## src/rtl/sdrc_sdr_resp.sv

```systemverilog
// sdrc_sdr_resp: device side of the 16-bit SDR SDRAM bus, backed by a small array.
// Define SDRC_RESP_CHECK_EN to build the protocol checker and tRCD/tRP counters.
module sdrc_sdr_resp #(
    parameter int MEM_ROWB = 2,
    parameter int MEM_COLB = 4,
    parameter int TRCD     = 2,
    parameter int TRP      = 2
) (
    input  logic        clk,
    input  logic        reset_n,
    input  logic        sdr_cke,
    input  logic        sdr_cs_n,
    input  logic        sdr_ras_n,
    input  logic        sdr_cas_n,
    input  logic        sdr_we_n,
    input  logic [1:0]  sdr_ba,
    input  logic [12:0] sdr_addr,
    input  logic [1:0]  sdr_dqm,
    input  logic [15:0] sdr_dout,
    input  logic [1:0]  sdr_den_n,
    output logic [15:0] sdr_din,
    output logic [12:0] resp_mode_reg,
    output logic        resp_mrs_done,
    output logic        resp_rd_busy,
    output logic [2:0]  resp_err
);
    localparam int AW    = 2 + MEM_ROWB + MEM_COLB;
    localparam int DEPTH = 1 << AW;

    typedef enum logic [1:0] {ST_IDLE, ST_WRITE, ST_READ} state_t;
    state_t state, state_nxt;

    logic [15:0] mem [DEPTH];

    logic       cmd_en;
    logic [2:0] cmd;
    logic       cmd_mrs, cmd_ref, cmd_pre, cmd_act;
    logic       cmd_wr, cmd_rd, cmd_bst;

    assign cmd_en  = sdr_cke & ~sdr_cs_n;
    assign cmd     = {sdr_ras_n, sdr_cas_n, sdr_we_n};
    assign cmd_mrs = cmd_en && cmd == 3'b000;
    assign cmd_ref = cmd_en && cmd == 3'b001;
    assign cmd_pre = cmd_en && cmd == 3'b010;
    assign cmd_act = cmd_en && cmd == 3'b011;
    assign cmd_wr  = cmd_en && cmd == 3'b100;
    assign cmd_rd  = cmd_en && cmd == 3'b101;
    assign cmd_bst = cmd_en && cmd == 3'b110;

    logic [12:0] mode_reg;
    logic [1:0]  bl_code;
    logic        cl3;
    logic        mrs_done;
    logic        bl_ok, cl_ok;
    logic [3:0]  bl_len;
    logic [MEM_COLB-1:0] col_mask;

    assign bl_ok    = ~sdr_addr[2];
    assign cl_ok    = sdr_addr[6:5] == 2'b01;
    assign bl_len   = 4'd1 << bl_code;
    assign col_mask = MEM_COLB'(bl_len - 4'd1);

    logic [3:0]                 bank_act;
    logic [3:0][MEM_ROWB-1:0]   bank_row;

    logic [1:0]          b_ba;
    logic [MEM_ROWB-1:0] b_row;
    logic [MEM_COLB-1:0] b_col;
    logic [3:0]          b_rem;
    logic                b_ap;

    logic                term;
    logic                beat_v, beat_wr, beat_last, beat_ap;
    logic [1:0]          beat_ba;
    logic [MEM_ROWB-1:0] beat_row;
    logic [MEM_COLB-1:0] beat_col;
    logic [AW-1:0]       idx;
    logic                we, rd;
    logic [15:0]         rd_data;

    // Sequential column order wrapping inside the BL-aligned block.
    function automatic logic [MEM_COLB-1:0] col_adv(
        input logic [MEM_COLB-1:0] c,
        input logic [MEM_COLB-1:0] m
    );
        return (c & ~m) | ((c + MEM_COLB'(1)) & m);
    endfunction

    always_comb begin
        term      = cmd_rd | cmd_wr | cmd_bst |
                    (cmd_pre & (sdr_addr[10] | (sdr_ba == b_ba)));
        beat_v    = 1'b0;
        beat_wr   = 1'b0;
        beat_ba   = b_ba;
        beat_row  = b_row;
        beat_col  = b_col;
        beat_last = (b_rem == 4'd1);
        beat_ap   = b_ap;
        state_nxt = state;
        if (cmd_rd | cmd_wr) begin
            beat_v    = 1'b1;
            beat_wr   = cmd_wr;
            beat_ba   = sdr_ba;
            beat_row  = bank_row[sdr_ba];
            beat_col  = sdr_addr[MEM_COLB-1:0];
            beat_last = (bl_len == 4'd1);
            beat_ap   = sdr_addr[10];
            state_nxt = beat_last ? ST_IDLE : (cmd_wr ? ST_WRITE : ST_READ);
        end else if (state != ST_IDLE) begin
            if (term) begin
                state_nxt = ST_IDLE;
            end else begin
                beat_v  = 1'b1;
                beat_wr = (state == ST_WRITE);
                if (beat_last) state_nxt = ST_IDLE;
            end
        end
    end

    assign idx     = {beat_ba, beat_row, beat_col};
    assign we      = beat_v & beat_wr;
    assign rd      = beat_v & ~beat_wr;
    assign rd_data = mem[idx];

    always_ff @(posedge clk) begin
        if (we && !sdr_dqm[0]) mem[idx][7:0]  <= sdr_dout[7:0];
        if (we && !sdr_dqm[1]) mem[idx][15:8] <= sdr_dout[15:8];
    end

    logic [1:0]  dqm_d;
    logic        p0_v, p1_v, busy;
    logic [15:0] p0_d, p1_d, din;

    always_ff @(posedge clk or negedge reset_n) begin
        if (!reset_n) begin
            state    <= ST_IDLE;
            b_ba     <= '0;
            b_row    <= '0;
            b_col    <= '0;
            b_rem    <= '0;
            b_ap     <= 1'b0;
            mode_reg <= 13'h033;
            bl_code  <= 2'b11;
            cl3      <= 1'b1;
            mrs_done <= 1'b0;
            bank_act <= '0;
            bank_row <= '0;
            dqm_d    <= '0;
            p0_v     <= 1'b0;
            p0_d     <= '0;
            p1_v     <= 1'b0;
            p1_d     <= '0;
            busy     <= 1'b0;
            din      <= '0;
        end else begin
            state <= state_nxt;
            if (cmd_rd | cmd_wr) begin
                b_ba  <= sdr_ba;
                b_row <= bank_row[sdr_ba];
                b_col <= col_adv(sdr_addr[MEM_COLB-1:0], col_mask);
                b_rem <= bl_len - 4'd1;
                b_ap  <= sdr_addr[10];
            end else if (beat_v) begin
                b_col <= col_adv(b_col, col_mask);
                b_rem <= b_rem - 4'd1;
            end
            if (cmd_mrs) begin
                mode_reg <= sdr_addr;
                mrs_done <= 1'b1;
                if (bl_ok) bl_code <= sdr_addr[1:0];
                if (cl_ok) cl3 <= sdr_addr[4];
            end
            if (beat_v & beat_last & beat_ap) bank_act[beat_ba] <= 1'b0;
            if (cmd_pre) begin
                if (sdr_addr[10]) bank_act <= '0;
                else bank_act[sdr_ba] <= 1'b0;
            end
            if (cmd_act) begin
                bank_act[sdr_ba] <= 1'b1;
                bank_row[sdr_ba] <= sdr_addr[MEM_ROWB-1:0];
            end
            // CL3 enters at stage 0, CL2 skips straight to stage 1.
            dqm_d <= sdr_dqm;
            p0_v  <= rd & cl3;
            p0_d  <= rd_data;
            p1_v  <= (rd & ~cl3) | p0_v;
            p1_d  <= (rd & ~cl3) ? rd_data : p0_d;
            busy  <= p1_v;
            din   <= p1_v ? {dqm_d[1] ? 8'h00 : p1_d[15:8],
                             dqm_d[0] ? 8'h00 : p1_d[7:0]} : 16'h0000;
        end
    end

    assign sdr_din       = din;
    assign resp_rd_busy  = busy;
    assign resp_mode_reg = mode_reg;
    assign resp_mrs_done = mrs_done;

`ifdef SDRC_RESP_CHECK_EN
    logic [3:0][3:0] trcd_cnt;
    logic [3:0][3:0] trp_cnt;
    logic [2:0]      err;

    always_ff @(posedge clk or negedge reset_n) begin
        if (!reset_n) begin
            trcd_cnt <= '0;
            trp_cnt  <= '0;
            err      <= '0;
        end else begin
            for (int i = 0; i < 4; i++) begin
                if (trcd_cnt[i] != 4'd0) trcd_cnt[i] <= trcd_cnt[i] - 4'd1;
                if (trp_cnt[i] != 4'd0) trp_cnt[i] <= trp_cnt[i] - 4'd1;
                if (cmd_pre && (sdr_addr[10] || sdr_ba == 2'(i)))
                    trp_cnt[i] <= 4'(TRP - 1);
            end
            if (beat_v & beat_last & beat_ap) trp_cnt[beat_ba] <= 4'(TRP - 1);
            if (cmd_act) trcd_cnt[sdr_ba] <= 4'(TRCD - 1);
            if ((cmd_act & bank_act[sdr_ba]) |
                ((cmd_rd | cmd_wr) & ~bank_act[sdr_ba]) |
                (cmd_ref & (|bank_act)) |
                (we & (|sdr_den_n)))
                err[0] <= 1'b1;
            if (cmd_mrs & ~(bl_ok & cl_ok)) err[1] <= 1'b1;
            if (((cmd_rd | cmd_wr) && trcd_cnt[sdr_ba] != 4'd0) ||
                (cmd_act && trp_cnt[sdr_ba] != 4'd0))
                err[2] <= 1'b1;
        end
    end

    assign resp_err = err;
`else
    logic unused_chk;
    assign unused_chk = &{1'b0, sdr_den_n, cmd_ref, 4'(TRCD), 4'(TRP)};
    assign resp_err   = 3'b000;
`endif

endmodule

```

## config.mk

```make
export PLATFORM = ihp-sg13g2
export DESIGN_NAME = sdrc_sdr_resp
export DESIGN_NICKNAME = d
export VERILOG_FILES = /design/src/rtl/sdrc_sdr_resp.sv
export SDC_FILE = /design/constraint.sdc
export NUM_CORES = 2
export LEC_CHECK = 0
export BUFFER_PORTS_ARGS = -buffer_cell sg13g2_buf_2
export CAP_MARGIN = 5
export CORE_ASPECT_RATIO = 0.6
export CORE_MARGIN = 24
export CORE_UTILIZATION = 55
export DETAILED_ROUTE_END_ITERATION = 7
export HOLD_SLACK_MARGIN = 0.1
export MAX_ROUTING_LAYER = Metal4
export PLACE_DENSITY = 0.74
export SYNTH_ARGS = -nofsm -noshare
export SYNTH_HDL_FRONTEND = slang
export SYNTH_SLANG_ARGS = --single-unit
```

## constraint.sdc

```tcl
create_clock -name clk -period 2.15 [get_ports clk]
set_input_delay 0.1075 -clock clk [delete_from_list [all_inputs] [get_ports clk]]
set_output_delay 0.1075 -clock clk [all_outputs]
set_load 0.05 [all_outputs]
```

==> impl_metrics.toml <==
[floorplan]
start_util = 0.553
die_w_um = 1110
pin_count = 76
core-area_um2 = 667000
die_area_um2 = 754000
n_tap_cell = 0
die_h_um = 682
rows = 167

[outcome]
status = "complete, but fails checks"
violations = "fanout limit, setup timing"

[flow_run]
maxCapViolations = 0

[sta]
fin_crit_ns = 3.07
skew_ns = 0.0336
hold_viol = 0
fanout_violations = 9
grt_setup_unrepaired = "yes"
min_period_over_period = 1.43
holdWs_ns = 0.273
setup_slack_ns = -0.919
setup_viol = 4066
slew_viol_final = 0
tightest_slew_ns = 0.891
relSlewSlack = 0.645
clock.fmax_ghz = 0.326

[grt]
grt-ovfl-total = 0
grt_pass1_wl_um = 1480000
grt_max_degree = 17
grt_use_total = 0.246
antenna_found_initial = 9
grt_pass1_vias = 154000

[detailed_routing]
drc = 0
drt-pass1-iter-count = 8
num_vias = 150000
vias_per_cell = 6.54
antenna_left = 0
first_iter_violations = 13300
routed_wirelength_um = 1100000
wl_per_cell_um = 48.0

[clock_network]
cts_sinks = 4188
numCtsBuffers = 661
clkTransAtPathRegs_ns = 0.03
clock-root-buffer = "buf_16"
cts_buffer_depth = 4
cts_tree = "built"
htreeDepth = 7
clkLatencyLatePin_ns = 0.55

[critical_path]
required_ns = 2.58
worst-setup-path-type = "input pin to flip-flop"
path_max_fanout = 8
startpoint_type = "input pin"
worstPathArrival_ns = 3.50
end_kind = "flip-flop"

[layout]
nets = 22800
finalInstanceArea_um2 = 472000
syn_to_final_growth_pct = 27.8
largest_register_ffs = 4096
regMostFlops = "mem"
drive_gt1_frac = 0.155
fillers = 26700

[pwr]
power.density_nw_per_um2 = 518
p_clk_frac = 0.322
p_int_uw = 187000
sequentialPowerShare = 0.456
switching_power_uw = 56900
power_frac_comb = 0.222
swShare = 0.233
irDropWorstVdd_mv = 19.5
p_leak_uw = 16.4

[placed_design]
io_buffers = 70
place_area_um2 = 426000
place_congestion = 0.790
dpl.hpwl_um = 862000

[synthesis]
yosysMostFrequentCell = "mux2_1"
syn_area_um2 = 369000
synthFlopType = "dfrbpq_1"
syn_area_per_cell_um2 = 23.8
postSynthRegisterBits = 4188
syn_inst = 15500
yosysSeqAreaShare = 0.556
synthTopCellsByCount = "mux2_1 (4358), dfrbpq_1 (4188), nand2_1 (1394)"
yosys-top-cells-area = "dfrbpq_1 (56%), mux2_1 (21%), mux4_1 (5.2%), nand2_1 (2.7%), buf_4 (2.3%)"
synth_cell_types = 42
synth_top_area_share = 0.556
synth_top_area_cell = "dfrbpq_1"
yosys_warnings = 1

[hold_path]
hold_path.class = "flip-flop to flip-flop"
==> area by class of cell <==
| type | instances | area, um^2 | area share |
|---|---|---|---|
| Sequential cell | 4188 | 205000 | 0.435 |
| Multi-Input combinational cell | 9435 | 141000 | 0.300 |
| Timing Repair Buffer | 4380 | 59700 | 0.127 |
| Clock buffer | 777 | 35200 | 0.0747 |
| Tie cell | 4099 | 29700 | 0.0631 |
| Inverter | 28 | 191 | 0.000404 |
| Antenna cell | 20 | 109 | 0.000231 |
| Clock inverter | 1 | 10.9 | 0.0000231 |
==> routing by layer <==
layer / track usage / wire length, um
Metal2: 0.336 / 431000
Metal3: 0.368 / 614000
Metal4: 0.00671 / 55600
Metal5: - / 0
==> final timing paths <==
path | to | cells past startpoint | startpoint | slack, ns
setup / recovery | p1_d[8]$_DFF_PN0_ | 17 | sdr_ras_n | -0.92
hold / removal | p1_v$_DFF_PN0_ | 1 | p0_v$_DFF_PN0_ | 0.27
setup reg to reg | p0_d[6]$_DFF_PN0_ | 12 | b_col[2]$_DFFE_PN0P_ | -0.76
hold reg to reg | p1_v$_DFF_PN0_ | 1 | p0_v$_DFF_PN0_ | 0.27
max in group asynchronous | p0_d[12]$_DFF_PN0_ | 5 | reset_n | 1.02
min in group asynchronous | p0_d[4]$_DFF_PN0_ | 2 | reset_n | 0.43
==> per-stage QoR <==
stage / setup slack, ns / power (uW) / utilization / TNS (ns) / cells
global route: -0.733 / 247000 / 0.707 / -256.36 / 22900
CTS: -0.559 / 239000 / 0.701 / -26.82 / 22800
detailed placement: -1.88 / 160000 / 0.639 / -3433.38 / 21800
finish: -0.919 / 244000 / 0.707 / -449.53 / 22900
global placement: -1.61 / 159000 / 0.639 / -3324.99 / 21800
floorplan: 0.192 / 140000 / - / 0 / 19600
==> cells by family (layout without fill, tap and decap cells) <==
family	count (synthesis)	in the layout	synth area share
muxes	4864	4864	0.267
AOI/OAI and AO/OA	1284	1284	0.0349
buffers and inverters	1905	5186	0.0635
xor gates and xnor gates	7	7	0.000275
DFF	4188	4188	0.556
and+or+nand+nor	3280	3280	0.0784
other	2	4119	0.0000394
==> power by group through the flow <==
stage | clock (uW) | combinational, uW | sequential [uW]
6_report | 78600 | 54300 | 111000
5_1_grt | 80400 | 55100 | 111000
4_1_cts | 77600 | 50200 | 111000
3_3_place_gp | 0 | 47300 | 112000
2_1_floorplan | 0 | 28800 | 111000
3_5_place_dp | 0 | 47600 | 112000
==> worst max-delay path, cell delays in order <==
cell	delay (ns)
buf_2	0.13
nor2b_2	0.18
buf_1	0.17
buf_1	0.22
buf_1	0.27
a21oi_2	0.12
a22oi_1	0.47
buf_8	0.21
buf_1	0.08
nor3_2	0.04
and2_2	0.14
a21o_2	0.22
a221oi_1	0.43
buf_4	0.29
and4_1	0.16
nand4_1	0.11
mux2_1	0.14
==> cell usage in the layout, fill, tap and decap left out, drive strengths merged, types with 15 or more instances in the layout <==
cell         synthesis  routed
buf               1877    5090
mux2              4358    4358
dfrbpq            4188    4188
tiehi                1    4096
nand2             1402    1402
o21ai              658     658
nand3              648     648
mux4               506     506
a22oi              328     328
nand3b             311     311
nor2               247     247
nand4              229     229
a21oi              178     178
nand2b             125     125
a221oi              91      91
and2                78      78
dlygate4sd3          0      67
nor3                57      57
nor4                47      47
nor2b               38      38
and4                32      32
a21o                29      29
inv                 28      29
or2                 27      27
antennanp            0      20
and3                19      19
or4                 15      15
==> repair_timing <==
item | CTS | global route
pin swaps | 168 | 134
setup buffers | 145 | 108
endpoints found under the setup margin | 3759 | 3673
gates resized for setup | 587 | 345
hold buffers | 67 | 0
endpoints found under the hold margin | 1421 | 0
Power figures use the tool's default switching activity.
